**src/rtl/fifo_pkg.sv**
```systemverilog
// Shared sizing helpers and default parameters for the skid-margin FIFO.
package fifo_pkg;

    localparam int unsigned DEF_DATA_WIDTH = 32;
    localparam int unsigned DEF_FIFO_DEPTH = 32;
    localparam int unsigned DEF_FIFO_SKID  = 4;

    // Bits needed to hold a count in 0..depth inclusive.
    function automatic int unsigned count_width(input int unsigned depth);
        return $clog2(depth + 1);
    endfunction

    function automatic int unsigned addr_width(input int unsigned depth);
        int unsigned w;
        w = $clog2(depth);
        return (w < 1) ? 1 : w;
    endfunction

endpackage

```
**src/rtl/fifo_ram.sv**
```systemverilog
// Simple dual-port storage: one write port and one registered read port with read enable.
module fifo_ram
    import fifo_pkg::*;
#(
    parameter int unsigned DATA_WIDTH = DEF_DATA_WIDTH,
    parameter int unsigned DEPTH      = DEF_FIFO_DEPTH,
    parameter int unsigned ADDR_WIDTH = addr_width(DEPTH)
) (
    input  logic                  clk,
    input  logic                  rst_n,
    input  logic                  wr_en,
    input  logic [ADDR_WIDTH-1:0] wr_addr,
    input  logic [DATA_WIDTH-1:0] wr_data,
    input  logic                  rd_en,
    input  logic [ADDR_WIDTH-1:0] rd_addr,
    output logic [DATA_WIDTH-1:0] rd_data
);

    logic [DATA_WIDTH-1:0] mem [DEPTH];

    always_ff @(posedge clk) begin
        if (wr_en) begin
            mem[wr_addr] <= wr_data;
        end
    end

    // Only the read register is reset, so the output never shows X after reset.
    always_ff @(posedge clk or negedge rst_n) begin
        if (!rst_n) begin
            rd_data <= '0;
        end else if (rd_en) begin
            rd_data <= mem[rd_addr];
        end
    end

endmodule

```
**src/rtl/fifo_skid_ctl.sv**
```systemverilog
// Valid/ready FIFO with early-throttled write ready (skid margin) and registered output stage.
// Optional sticky overflow detection is built when FIFO_OVERFLOW_DET_EN is defined.
module fifo_skid_ctl
    import fifo_pkg::*;
#(
    parameter int unsigned DATA_WIDTH = DEF_DATA_WIDTH,
    parameter int unsigned FIFO_DEPTH = DEF_FIFO_DEPTH,
    parameter int unsigned FIFO_SKID  = DEF_FIFO_SKID,
    parameter int unsigned AE_THRESH  = 1
) (
    input  logic                                 clkIn,
    input  logic                                 rstNIn,
    input  logic                                 flushIn,
    input  logic [DATA_WIDTH-1:0]                wrDataIn,
    input  logic                                 wrValidIn,
    output logic                                 wrReadyOut,
    output logic [DATA_WIDTH-1:0]                rdDataOut,
    output logic                                 rdValidOut,
    input  logic                                 rdReadyIn,
    output logic [count_width(FIFO_DEPTH)-1:0]   levelOut,
    output logic                                 almostEmptyOut,
    output logic                                 overflowOut,
    input  logic                                 errClearIn
);

    localparam int unsigned CW = count_width(FIFO_DEPTH);
    localparam int unsigned AW = addr_width(FIFO_DEPTH);
    localparam logic [CW-1:0] FULL_LVL  = CW'(FIFO_DEPTH);
    localparam logic [CW-1:0] READY_LVL = CW'(FIFO_DEPTH - FIFO_SKID);
    localparam logic [AW-1:0] LAST_ADDR = AW'(FIFO_DEPTH - 1);

    logic [CW-1:0] level_q, level_d, ram_count;
    logic [AW-1:0] wr_ptr_q, wr_ptr_d, rd_ptr_q, rd_ptr_d;
    logic          valid_q, valid_d;
    logic          ready_q, ready_d;
    logic          push, pop, load;

    always_comb begin
        pop       = valid_q && rdReadyIn;
        push      = wrValidIn && ((level_q != FULL_LVL) || pop);
        // Words sitting in RAM, i.e. not yet moved into the output register.
        ram_count = level_q - CW'(valid_q);
        load      = (ram_count != '0) && (!valid_q || pop);

        level_d  = level_q;
        wr_ptr_d = wr_ptr_q;
        rd_ptr_d = rd_ptr_q;
        valid_d  = valid_q;

        if (flushIn) begin
            level_d  = '0;
            wr_ptr_d = '0;
            rd_ptr_d = '0;
            valid_d  = 1'b0;
        end else begin
            if (push) begin
                wr_ptr_d = (wr_ptr_q == LAST_ADDR) ? '0 : wr_ptr_q + AW'(1);
            end
            if (load) begin
                rd_ptr_d = (rd_ptr_q == LAST_ADDR) ? '0 : rd_ptr_q + AW'(1);
            end
            if (push && !pop) begin
                level_d = level_q + CW'(1);
            end else if (pop && !push) begin
                level_d = level_q - CW'(1);
            end
            if (load) begin
                valid_d = 1'b1;
            end else if (pop) begin
                valid_d = 1'b0;
            end
        end

        ready_d = (level_d <= READY_LVL);
    end

    always_ff @(posedge clkIn or negedge rstNIn) begin
        if (!rstNIn) begin
            level_q  <= '0;
            wr_ptr_q <= '0;
            rd_ptr_q <= '0;
            valid_q  <= 1'b0;
            ready_q  <= 1'b0;
        end else begin
            level_q  <= level_d;
            wr_ptr_q <= wr_ptr_d;
            rd_ptr_q <= rd_ptr_d;
            valid_q  <= valid_d;
            ready_q  <= ready_d;
        end
    end

    fifo_ram #(
        .DATA_WIDTH (DATA_WIDTH),
        .DEPTH      (FIFO_DEPTH),
        .ADDR_WIDTH (AW)
    ) u_ram (
        .clk     (clkIn),
        .rst_n   (rstNIn),
        .wr_en   (push && !flushIn),
        .wr_addr (wr_ptr_q),
        .wr_data (wrDataIn),
        .rd_en   (load && !flushIn),
        .rd_addr (rd_ptr_q),
        .rd_data (rdDataOut)
    );

    assign wrReadyOut     = ready_q;
    assign rdValidOut     = valid_q;
    assign levelOut       = level_q;
    assign almostEmptyOut = (32'(level_q) <= AE_THRESH);

`ifdef FIFO_OVERFLOW_DET_EN
    logic drop, ovf_q;

    // A write during flush is discarded by the flush, not counted as a drop.
    assign drop = wrValidIn && !flushIn && (level_q == FULL_LVL) && !pop;

    always_ff @(posedge clkIn or negedge rstNIn) begin
        if (!rstNIn) begin
            ovf_q <= 1'b0;
        end else if (drop) begin
            ovf_q <= 1'b1;
        end else if (errClearIn) begin
            ovf_q <= 1'b0;
        end
    end

    always_ff @(posedge clkIn) begin
        if (rstNIn && drop) begin
            $error("fifo_skid_ctl: push dropped, FIFO full");
        end
    end

    assign overflowOut = ovf_q;
`else
    logic unused_err_clear;
    assign unused_err_clear = errClearIn;
    assign overflowOut      = 1'b0;
`endif

endmodule

```
**config.mk**
```make
export PLATFORM = ihp-sg13g2
export DESIGN_NAME = fifo_skid_ctl
export DESIGN_NICKNAME = d
export VERILOG_FILES = /design/src/rtl/fifo_pkg.sv /design/src/rtl/fifo_ram.sv /design/src/rtl/fifo_skid_ctl.sv
export SDC_FILE = /design/constraint.sdc
export NUM_CORES = 1
export LEC_CHECK = 0
export ABC_AREA = 1
export BUFFER_PORTS_ARGS = -buffer_cell sg13g2_buf_4
export CAP_MARGIN = 20
export CORE_ASPECT_RATIO = 1.75
export CORE_MARGIN = 20
export CORE_UTILIZATION = 35
export DETAILED_ROUTE_END_ITERATION = 8
export SLEW_MARGIN = 20
export SYNTH_ARGS = -nofsm -noshare
export SYNTH_HDL_FRONTEND = slang
export SYNTH_HIERARCHICAL = 1
export SYNTH_SLANG_ARGS = --single-unit
```
**constraint.sdc**
```tcl
create_clock -name clkIn -period 2.8 [get_ports clkIn]
set_input_delay 0.14 -clock clkIn [delete_from_list [all_inputs] [get_ports clkIn]]
set_output_delay 0.14 -clock clkIn [all_outputs]
set_load 0.005 [all_outputs]
```
* Word-level counts from Yosys, hierarchy flattened
Memories as Yosys holds them, arrays and structs flattened. A register that Yosys moved wholly into a read port is not among the register bits.
Cells that the tools add are included.
** Cells by class
- Order comparisons :: 2
- Multiplexer cells :: 14
- Equal/unequal tests :: 3
- Reduce and logical (&&, ||, !) cells :: 18
- Add/sub/neg operators :: 5
** Operator list (number)
- 2-to-1 mux 5 bit :: 6
- 2-to-1 mux 6 bit :: 3
- adder 5 x 1 -> 5 bit (second input constant) :: 2
- == test 5 bit (second input constant) :: 2
- logical AND 1 bit :: 7
- adder 6 x 1 -> 6 bit (second input constant) :: 1
- less-or-equal comparator 6 x 1 -> 1 bit (second input constant) :: 1
- less-or-equal comparator 6 x 5 -> 1 bit (second input constant) :: 1
- inequality test 6 bit (second input constant) :: 1
- nonzero test 6 bit :: 1
- subtractor 6 x 1 -> 6 bit :: 1
- subtractor 6 x 1 -> 6 bit (second input constant) :: 1
- zero test 1 bit :: 5
- 2-to-1 mux 1 bit :: 5
- nonzero test 2 bit :: 2
- nonzero test 3 bit :: 1
- logical OR 1 bit :: 2
** Word-level totals
- Memory bits (writable) :: 1024
- Register bits after elaboration :: 18
- Word-level logic and storage cells :: 48
- Memories kept :: 1
** Memories
- u_ram.mem :: words 32, bits a word 32, read ports 1, clocked after memory_dff 1, write ports 1, RTL line fifo_ram.sv:19 : logic [DATA_WIDTH-1:0] mem [DEPTH];

* Depth between registers and ports, before layout
Gate-level depths: netlist (run 1).
- Depth after elaboration :: 9
- Mapped depth :: 15
- Mapped depth without buffers :: 12

* By module
The synthesis (run 1) kept the hierarchy.
** By module, submodules not included
- fifo_ram :: cells each 6039, area each 99567.0 sq um, instances 1
- fifo_skid_ctl :: cells each 151, area each 1979.5 sq um, instances 1

* Least setup slack after synthesis (run 1)
Ideal clock, no wire load.
- Path type :: reg-to-reg
- Start point :: register valid_q, in the netlist rdValidOut
- End point :: memory u_ram/mem[3][13] (netlist name)
- Slack :: 1336 ps
- Data arrival time :: 1338 ps
- Setup time :: 126 ps
- Required time :: 2674 ps
- Buffers on the path :: 3
- Clock period less this slack :: 1464 ps
- Cell stages (with the launch flop) :: 15
- Cells stage by stage :: dfrbpq_1 > nand2_2 > nand2_1 > nor2_1 > nor2b_2 > inv_1 > nor2_1 > inv_2 > nor3_1 > buf_4 > nand2_1 > buf_4 > buf_4 > nand2_1 > o21ai_1
** Between the ends
- Cells in the longest elaborated chain, start to end :: 6
** Ends and longest elaborated chain
- start: declaration :: RTL line fifo_skid_ctl.sv:34 : logic valid_q, valid_d;
- start signal: assignment :: RTL line fifo_skid_ctl.sv:88 : valid_q <= valid_d;
- logical AND 1 bit :: RTL line fifo_skid_ctl.sv:39 : pop = valid_q && rdReadyIn;
- logical OR 1 bit :: RTL line fifo_skid_ctl.sv:40 : push = wrValidIn && ((level_q != FULL_LVL) || pop);
- logical AND 1 bit :: RTL line fifo_skid_ctl.sv:40
- logical AND 1 bit :: RTL line fifo_skid_ctl.sv:100 : .wr_en (push && !flushIn),
- 2-to-1 mux 1 bit :: RTL line fifo_ram.sv:22 : if (wr_en) begin
- 2-to-1 mux 1 bit (implied by the code) :: RTL line fifo_ram.sv:23 : mem[wr_addr] <= wr_data;
- end: declaration :: RTL line fifo_ram.sv:19
Every way passes these cells.

* Worst setup path after layout (run 1)
- Start point :: register valid_q, in the netlist rdValidOut
- End point :: memory u_ram/mem[3][1] (netlist name)
Same word-level chain as after synthesis.

==> impl_results.md, run 1 <==
- Critical Path RT: 3090 ps
- RR Startpoint: rdValidOut
- Reg2reg setup slack: 270 ps
- Yosys Warn Count: 4
- Share of layout cells above drive strength 1: 0.0669
- Clk root buf: buf_16
- Die area: 337000 um2
- Antenna violations before repair: 6
- Tot GR Track Use: 0.0877
- Sink Count: 1074
- Final Hold Fails: 0
- Largest area contributor in the netlist: dfrbpq_1
- Worst-path fanout max: 8
- Startpoint Class: flop
- Slew HR: 0.789
- 1st-iter DRT viols: 3103
- DP Area: 106000 um2
- Antenna-violating nets left: 0
- Ys flop type: dfrbpq_1
- Clock Path Buffers: 4
- Buffers on Ports: 77
- Leak: 11.3 uW
- Mapped Avg Cell Area: 16.4 um2
- Crit share post-route: 0.902
- Initial core utilization: 0.353
- Fin. max-slew vios: 0
- Final setup vio count: 0
- Overall die height: 753 um
- Worst Setup End Kind: flop
- Final min period: 2530 ps
- Nets: 7838
- Number of global-route vias before repair: 44800
- CTS tree: built
- Number of distinct library cells after synthesis: 32
- Count leader, synth: nand2_1
- Tot Pwr: 42500 uW
- Crit Path Class: reg -> reg
- Remaining DRCs: 0
- GPL Wtd Cong: 0.477
- Clock skew: 23.3 ps
- Worst-path clk slew: 30 ps
- Final wirelength: 233000 um
- I/O pin count: 80
- Die Wd: 447 um
- Remaining Overflow, GRT: 0
- Slew @ Worst Pin: 529 ps
- Peak Freq: 396 MHz
- Maxcap violations: 0
- Fin Setup TNS: 0 ps
- Yosys top cell area share: 0.518
- CTS H-tree depth: 5
- Number of synthesized register bits: 1074
- Placed wire-length estimate: 176000 um
- Pre-antenna DRT Iters: 7
- Commonest cells post-synth: 1780 x nand2_1, 1074 x dfrbpq_1, 1059 x o21ai_1
- First-pass GRT wire length: 342000 um
- VDD IR max: 21.8 mV
- Synth Cell Area: 102000 um2
- Largest net degree at the start of global routing: 17
- Synth Instances: 6190
- Power Density: 369 nW/um2
- Hold path cells: 3
- Crit path DAT: 2820 ps
- Hold Crit Class: in -> reg
- Part of the Yosys area used for sequential elements: 0.518
- Core Region: 287000 um2
- Cell area after layout: 115000 um2
- Worst R2R End: u_ram/mem[3][1]
- Clock Latency Late Sink: 440 ps
- DR vias/cell: 5.96
- DR vias: 46500
- WHS Endpoint: u_ram/mem[14][2]
- HP Start: wrDataIn[2]
- RSZ-0062 raised after global routing: false
- Mean routed wirelength per cell: 29.9 um
- Tap cells: 0
- R2R depth: 14
- Rows: 187
- P&R area growth vs syn: 13.5%
- Area contributors post-synth: dfrbpq_1 52%, nand2_1 13%, o21ai_1 9.5%
- Failing checks: max-fanout violations
- Max-fanout violation count: 1
- Status: complete, but fails checks
- Total CTS buffers: 184
## report_power, final
group / internal [uW] / switching, uW
clock network: 9980 / 5000
registers: 21900 / 326
logic: 1930 / 3370
total: 33800 / 8690
## sequential cells by signal, summed over array words and instances, names as in the netlist
name           count
rd_ptr_q           5
rdValidOut         1
levelOut           6
wrReadyOut         1
wr_ptr_q           5
u_ram/mem       1024
u_ram/rd_data     32
## repair_timing
action / 4_1_cts / 5_1_grt
setup endpoints to repair: 0 / 7
setup buffers: 0 / 0
hold buffers: 31 / 1
gates resized for setup: 0 / 3
endpoints found under the hold margin: 126 / 1
## through the flow
step	setup WS, ps	cells	util	hold WS (ps)
floorplan	1340	7213	-	199
global placement	335	7582	0.369	275
detailed placement	260	7582	0.369	279
CTS	217	7805	0.401	11.7
global route	18.4	7807	0.401	18.1
finish	274	7807	0.401	124
## how the worst max path moves through the flow
| stage | startpoint | endpoint | slack, ps | depth (start not counted) |
|---|---|---|---|---|
| 3_5_place_dp | rdValidOut | u_ram/mem[17][17] | 260 | 12 |
| 2_1_floorplan | rdValidOut | u_ram/mem[3][13] | 1340 | 14 |
| 4_1_cts | rdValidOut | u_ram/mem[17][17] | 220 | 12 |
| 3_3_place_gp | rdValidOut | u_ram/mem[9][18] | 330 | 12 |
| 5_1_grt | rdValidOut | u_ram/mem[16][15] | 20 | 13 |
| 6_report | rdValidOut | u_ram/mem[3][1] | 270 | 14 |
## critical path, stage by stage (launching register included)
cell and delay, ps:
dfrbpq_1 230, nand2_2 150, nand2_1 70, nor2_1 50, nor2b_2 130, inv_1 90
nor2_1 160, inv_2 110, nor3_1 120, buf_1 210, nand2_1 420, buf_4 210
buf_2 170, buf_1 140, o21ai_1 100
## layout make-up
type	instances	area [um2]
clock buffers	192	8710
fillers	17800	172000
flip-flops and latches	1074	52600
tie cells	1025	7440
repair buffers	961	8420
inverters	173	982
diodes	1	5.44
multi-input cells	4381	37100
## routing by layer
metal,wire length [um],vias up,track usage,share of wire
Metal2,126000,21600,0.231,0.54
Metal1,-,23300,-,-
Metal4,14600,24,0.00496,0.063
Metal5,135,-,0,0.00058
Metal3,92300,1568,0.126,0.40
## cells by family after synthesis
kind of cell	after synthesis	synth area share
and+or+nand+nor	3236	0.260
AOI/OAI and AO/OA	1144	0.104
DFF	1074	0.518
buffers and inverters	733	0.117
other	2	0.000143
xor gates and xnor gates	1	0.000143
## cell usage in the layout (no fill, tap or decap), drive strengths merged
master	count
antennanp	1
tielo	1
xnor2	1
nor3	20
nor2b	5
inv	173
and3	1
nand2	1803
dfrbpq	1074
dlygate4sd3	32
a21o	1
buf	1121
nor2	205
nor4	1
nand2b	402
and2	1
nand3b	117
o21ai	1059
a21oi	84
nand3	680
tiehi	1024
nand4	1
Note: power is estimated with default switching activity, not from simulation.
==> run 2, diff against run 1 <==
Settings changed: ABC_AREA 1 to not set.
==> run 2 against run 1 <==
- the flow still finishes with violations (max-fanout violations)
- first-iteration DRC count fell by 48%
- die area is 8.0% lower
- clock power about the same
- via count fell by 37%
- global-route usage decreased by 0.89 points
- non-clock buffer count shrank 351
- final cell count is 40% lower
- critical path type unchanged
==> impl_results.md, run 2 <==
- Final wirelength: 191000 um
- Worst path bufs/invs: 1
- RR Startpoint: levelOut[3]
- Leading cell type in the layout, fill and taps excluded: dfrbpq_1
- PnR worst setup slack: 255 ps
- Max reg flops: 1024
- Die area: 310000 um2
- I/O pin count: 80
- Worst-path fanout max: 8
- Area contributors post-synth: dfrbpq_1 57%, mux2_1 21%, mux4_1 11%
- Final setup vio count: 0
- R2R depth: 9
- Synth Cell Area: 92800 um2
- Nets: 4699
- Synth Instances: 3219
- Crit-path cells: nor4_2 > nand4_1 > nand2_1 > nor2_1 > nor2b_2 > nand2b_1 > or2_1 > buf_2 > mux2_1
- Tot Pwr: 42600 uW
- Critical Path RT: 3090 ps
- Rows: 179
- Largest net degree at the start of global routing: 17
- HP Start: u_ram/rd_data[18]
- Clock Latency Late Sink: 430 ps
- Startpoint Class: flop
- Crit Path Class: reg -> reg
- Placed wire-length estimate: 144000 um
- CTS tree: built
- GPL Wtd Cong: 0.473
- Hold Crit Class: reg -> reg
- Status: complete, but fails checks
- P&R area growth vs syn: 16.6%
- Tot GR Track Use: 0.0788
- Max-fanout violation count: 1
- DR vias: 29200
- Buffers on Ports: 77
- Crit share post-route: 0.909
- WHS Endpoint: u_ram/rd_data[18]
- Core Region: 263000 um2
- Storage element area: 52600 um2
- Sink Count: 1074
- Hold path cells: 2
- Slew @ Worst Pin: 1020 ps
- CTS resizes: 0
- Part of the Yosys area used for sequential elements: 0.567
- 1st-iter DRT viols: 1624
- Worst-path clk slew: 30 ps
- Reg2reg setup slack: 250 ps
- Final Hold Fails: 0
- Commonest cells post-synth: 1074 x dfrbpq_1, 1059 x mux2_1, 256 x mux4_1
- Slew HR: 0.592
- Mean routed wirelength per cell: 41.0 um
- Ys flop type: dfrbpq_1
- CP peak stage delay: 440 ps
- Maxcap violations: 0
- Share of layout cells above drive strength 1: 0.103
- Peak Freq: 393 MHz
- Hold_buf cts: 37
- End-of-flow core utilization: 0.411
- Number of global-route vias before repair: 31300
- Worst hold slack: 302 ps
- Remaining DRCs: 0
- Antenna-violating nets left: 0
- DR vias/cell: 6.25
- Yosys top cell area share: 0.567
- Largest area contributor in the netlist: dfrbpq_1
- Remaining Overflow, GRT: 0
- Overall die height: 721 um
- VDD IR max: 7.60 mV
- Crit path max-delay family: simple AND/OR/NAND/NOR gates
- Antenna violations before repair: 10
- Leak: 10.4 uW
- Clock skew: 22.3 ps
- Clk root buf: buf_16
- RSZ-0062 raised after global routing: false
- Crit path DAT: 2840 ps
- Fin. max-slew vios: 0
- Initial core utilization: 0.353
- # Post-CTS Setup Buffers: 0
- Slowest cell on the critical path: nand4_1
- Die Wd: 429 um
- Pre-CTS WS: 247 ps
- Number of synthesized register bits: 1074
- Count leader, synth: dfrbpq_1
- Worst Setup End Kind: flop
- Pre-antenna DRT Iters: 5
- Failing checks: max-fanout violations
- Biggest register: u_ram/mem
- Final min period: 2550 ps
- Number of distinct library cells after synthesis: 39
- Power Density: 393 nW/um2
- First-pass GRT wire length: 273000 um
- Tap cells: 0
- Fin Setup TNS: 0 ps
- Clock Path Buffers: 4
- Most frequent cells in the layout: 1074 x dfrbpq_1, 1059 x mux2_1, 1024 x tiehi
- Yosys Warn Count: 4
- Worst R2R End: u_ram/mem[8][7]
- Total CTS buffers: 184
- Fillers: 15000
- Multi-input combinational cell area: 33400 um2
- CTS H-tree depth: 5
- Mapped Avg Cell Area: 28.8 um2
## run 2: layout make-up
| class | count | share of cell area |
|---|---|---|
| repair buffers | 610 | 0.0552 |
| diodes | 1 | 0.0000503 |
| tie cells | 1025 | 0.0687 |
| clock buffers | 192 | 0.0805 |
| inverters | 16 | 0.000855 |
| multi-input cells | 1750 | 0.309 |
| flip-flops and latches | 1074 | 0.486 |
## run 2: cell families after synthesis
logic type      count (synthesis)  synth area share
mux                          1315             0.312
buf+inv                       393            0.0734
other cells                     2          0.000156
flops                        1074             0.567
simple gates                  256            0.0283
xor+xnor                        9           0.00141
compound gates                170            0.0178
## run 2: worst register-to-register path, stage delays in order, from the launching register on
cell and delay (ps):
dfrbpq_1 240, nor4_2 260, nand4_1 440, nand2_1 160, nor2_1 140, nor2b_2 120
nand2b_1 180, or2_1 360, buf_2 310, mux2_1 220
## run 2: metrics by stage
stage,cell area (um2),instances
global placement,98900,4438
detailed placement,98900,4438
floorplan,100000,4242
finish,108000,4668
global route,108000,4668
CTS,108000,4667
## run 2: per-layer routing
metal / track usage / routed length, um / vias to the layer above
Metal1: - / - / 14800
Metal2: 0.208 / 112000 / 14000
Metal3: 0.114 / 76000 / 367
Metal4: 0.00213 / 3570 / 10
Metal5: 0 / 72 / -
## run 2: how the worst max path moves through the flow
stage,from,endpoint,cells after the start
after floorplan,levelOut[2],u_ram/mem[8][10],11
after global placement,levelOut[3],u_ram/mem[11][22],8
after detailed placement,levelOut[3],u_ram/mem[8][7],9
after CTS,levelOut[3],u_ram/mem[8][7],9
after global routing,levelOut[3],u_ram/mem[8][22],9
final,levelOut[3],u_ram/mem[8][7],9
## run 2: power breakdown
part / internal, uW / switching, uW
Combinational: 2840 / 2170
Clock: 9980 / 4910
Sequential: 22200 / 449
Total: 35000 / 7530
==> run 3, diff against run 2 <==
Settings changed: RECOVER_POWER set to 50.
==> run 3 against run 2 <==
- the run still ends with max-fanout violations unresolved
- power is 0.32% lower
- clock power hardly changed
- via count is 0.21% higher
- maximum frequency is 1.4% lower
- clock skew is 3.5 ps lower
- first-iteration DRC count is 0.92% higher
- design area is 0.29% lower
- setup slack worse by 35 ps
- register-to-register slack worse by 30 ps
- utilization is 0.12 points lower
- sequential share of layout area is 0.14 points higher
- critical path type unchanged
- critical endpoint is now u_ram/mem[18][14]
==> impl_results.md, run 3 (same netlist as run 2, synthesis figures left out) <==
- Failing checks: max-fanout violations
- DR WL Metal4: 4230 um
- VDD IR max: 7.59 mV
- Int Power: 34900 uW
- Rows: 179
- Initial core utilization: 0.353
- Remaining Overflow, GRT: 0
- Peak Freq: 388 MHz
- PnR worst setup slack: 220 ps
- Final Hold Fails: 0
- Status: complete, but fails checks
- Crit Path Class: reg -> reg
- Slew HR: 0.627
- Clock skew: 18.9 ps
- RSZ-0062 raised after global routing: false
- Leading cell type in the layout, fill and taps excluded: dfrbpq_1
- Die area: 310000 um2
- Clock power frac: 0.351
- Max reg flops: 1024
- Clock Latency Late Sink: 430 ps
- Number of global-route vias before repair: 31300
- Overall die height: 721 um
- Worst-path fanout max: 8
- Pre-CTS WS: 247 ps
- Clk root buf: buf_16
- Final setup vio count: 0
- Total CTS buffers: 184
- Final min period: 2580 ps
- Gate power share: 0.115
- Clock Path Buffers: 4
- Nets: 4699
- Placed wire-length estimate: 144000 um
- Buffers on Ports: 77
- Critical Path RT: 3100 ps
- Biggest register: u_ram/mem
- Die Wd: 429 um
- DR vias/cell: 6.26
- Remaining DRCs: 0
- Worst Setup End Kind: flop
- Mean routed wirelength per cell: 40.9 um
- Tot GR Track Use: 0.0788
- DR vias: 29200
- Max-fanout violation count: 1
- Final Non-Filler Cells: 4669
- First-pass GRT wire length: 273000 um
- Largest net degree at the start of global routing: 17
- DRT Metal2 WL: 111000 um
- Worst-path clk slew: 20 ps
- Post-Place Cells: 4438
- Fin Setup TNS: 0 ps
- Core Region: 263000 um2
- # Post-CTS Setup Buffers: 0
- Maxcap violations: 0
- CTS H-tree depth: 5
- Sink Count: 1074
- Net Sw Frac: 0.177
- Antenna-violating nets left: 0
- Final wirelength: 191000 um
- Pre-antenna DRT Iters: 5
- Sequential cell fraction of total power: 0.534
- Leak: 10.4 uW
- Most frequent cells in the layout: 1074 x dfrbpq_1, 1059 x mux2_1, 1024 x tiehi
- Startpoint Class: flop
- Hold Crit Class: reg -> reg
- GPL Wtd Cong: 0.473
- 1st-iter DRT viols: 1639
- Crit share post-route: 0.922
- Metal3 wire len: 76000 um
- Antenna violations before repair: 10
- CTS tree: built
- Sw Pwr: 7500 uW
- Crit path DAT: 2880 ps
- I/O pin count: 80
- Share of layout cells above drive strength 1: 0.0844
- P&R area growth vs syn: 16.2%
- DP Area: 98900 um2
- Tap cells: 0
- Fin. max-slew vios: 0
- Slew @ Worst Pin: 935 ps
- Power Density: 393 nW/um2
- Tot Pwr: 42400 uW
- Cell area after layout: 108000 um2
[run 3: cell count changes in the layout (fill, tap and decap cells not counted), sizes merged]
cell / previous run / this run
buf: 765 / 744
dlygate4sd2: 0 / 21
antennanp: 1 / 2
[run 3: critical path, cell delays in order (launching register included)]
cell and delay [ps]:
dfrbpq_1 250, inv_1 70, buf_1 120, nand4_1 170
nand2_1 120, nor2_1 210, nor2b_1 180, nand2_1 250
nor2_1 200, buf_1 320, buf_1 330, mux2_1 220
[run 3: area by class of cell]
| class | instances | area, um2 |
|---|---|---|
| Clock buffer | 192 | 8710 |
| Tie cell | 1025 | 7440 |
| Sequential cell | 1074 | 52600 |
| Inverter | 16 | 92.5 |
| Antenna cell | 2 | 10.9 |
| Multi-Input combinational cell | 1750 | 33400 |
| Fill cell | 15100 | 155000 |
| Timing Repair Buffer | 610 | 5670 |
[run 3: per-stage QoR]
| step | util | hold WS [ps] |
|---|---|---|
| detailed placement | 0.376 | 299 |
| finish | 0.410 | 298 |
| CTS | 0.411 | 195 |
| global placement | 0.376 | 297 |
| floorplan | - | 237 |
| global route | 0.410 | 189 |
[run 3: per-layer routing]
metal / vias up / global-route usage / share of wire
Metal5: - / 0 / 0.00046
Metal1: 14800 / - / -
Metal2: 14000 / 0.208 / 0.58
Metal3: 422 / 0.114 / 0.40
Metal4: 12 / 0.00213 / 0.022
[run 3: worst paths after layout]
check,start,to,slack [ps],depth (start not counted)
min,u_ram/rd_data[18],u_ram/rd_data[18],300,2
min in group asynchronous,rstNIn,u_ram/rd_data[20],470,2
min reg2reg,u_ram/rd_data[18],u_ram/rd_data[18],300,2
max reg2reg,levelOut[0],u_ram/mem[18][14],220,11
max,levelOut[0],u_ram/mem[18][14],220,11
max in group asynchronous,rstNIn,u_ram/rd_data[5],1450,5
[run 3: what timing repair did]
item,4_1_cts,5_1_grt
endpoints found under the setup margin,0,0
hold endpoints to repair,271,0
hold buffers,37,0
resized for setup,0,0
[run 3: power by group through the flow]
stage                     registers (uW)  clock network [uW]  logic [uW]
final                              22700               14900        4900
after global routing               22700               15500        5300
after CTS                          22700               15000        5070
after detailed placement           22800                   0        5010
after global placement             22800                   0        4980
after floorplan                    22600                   0        3900
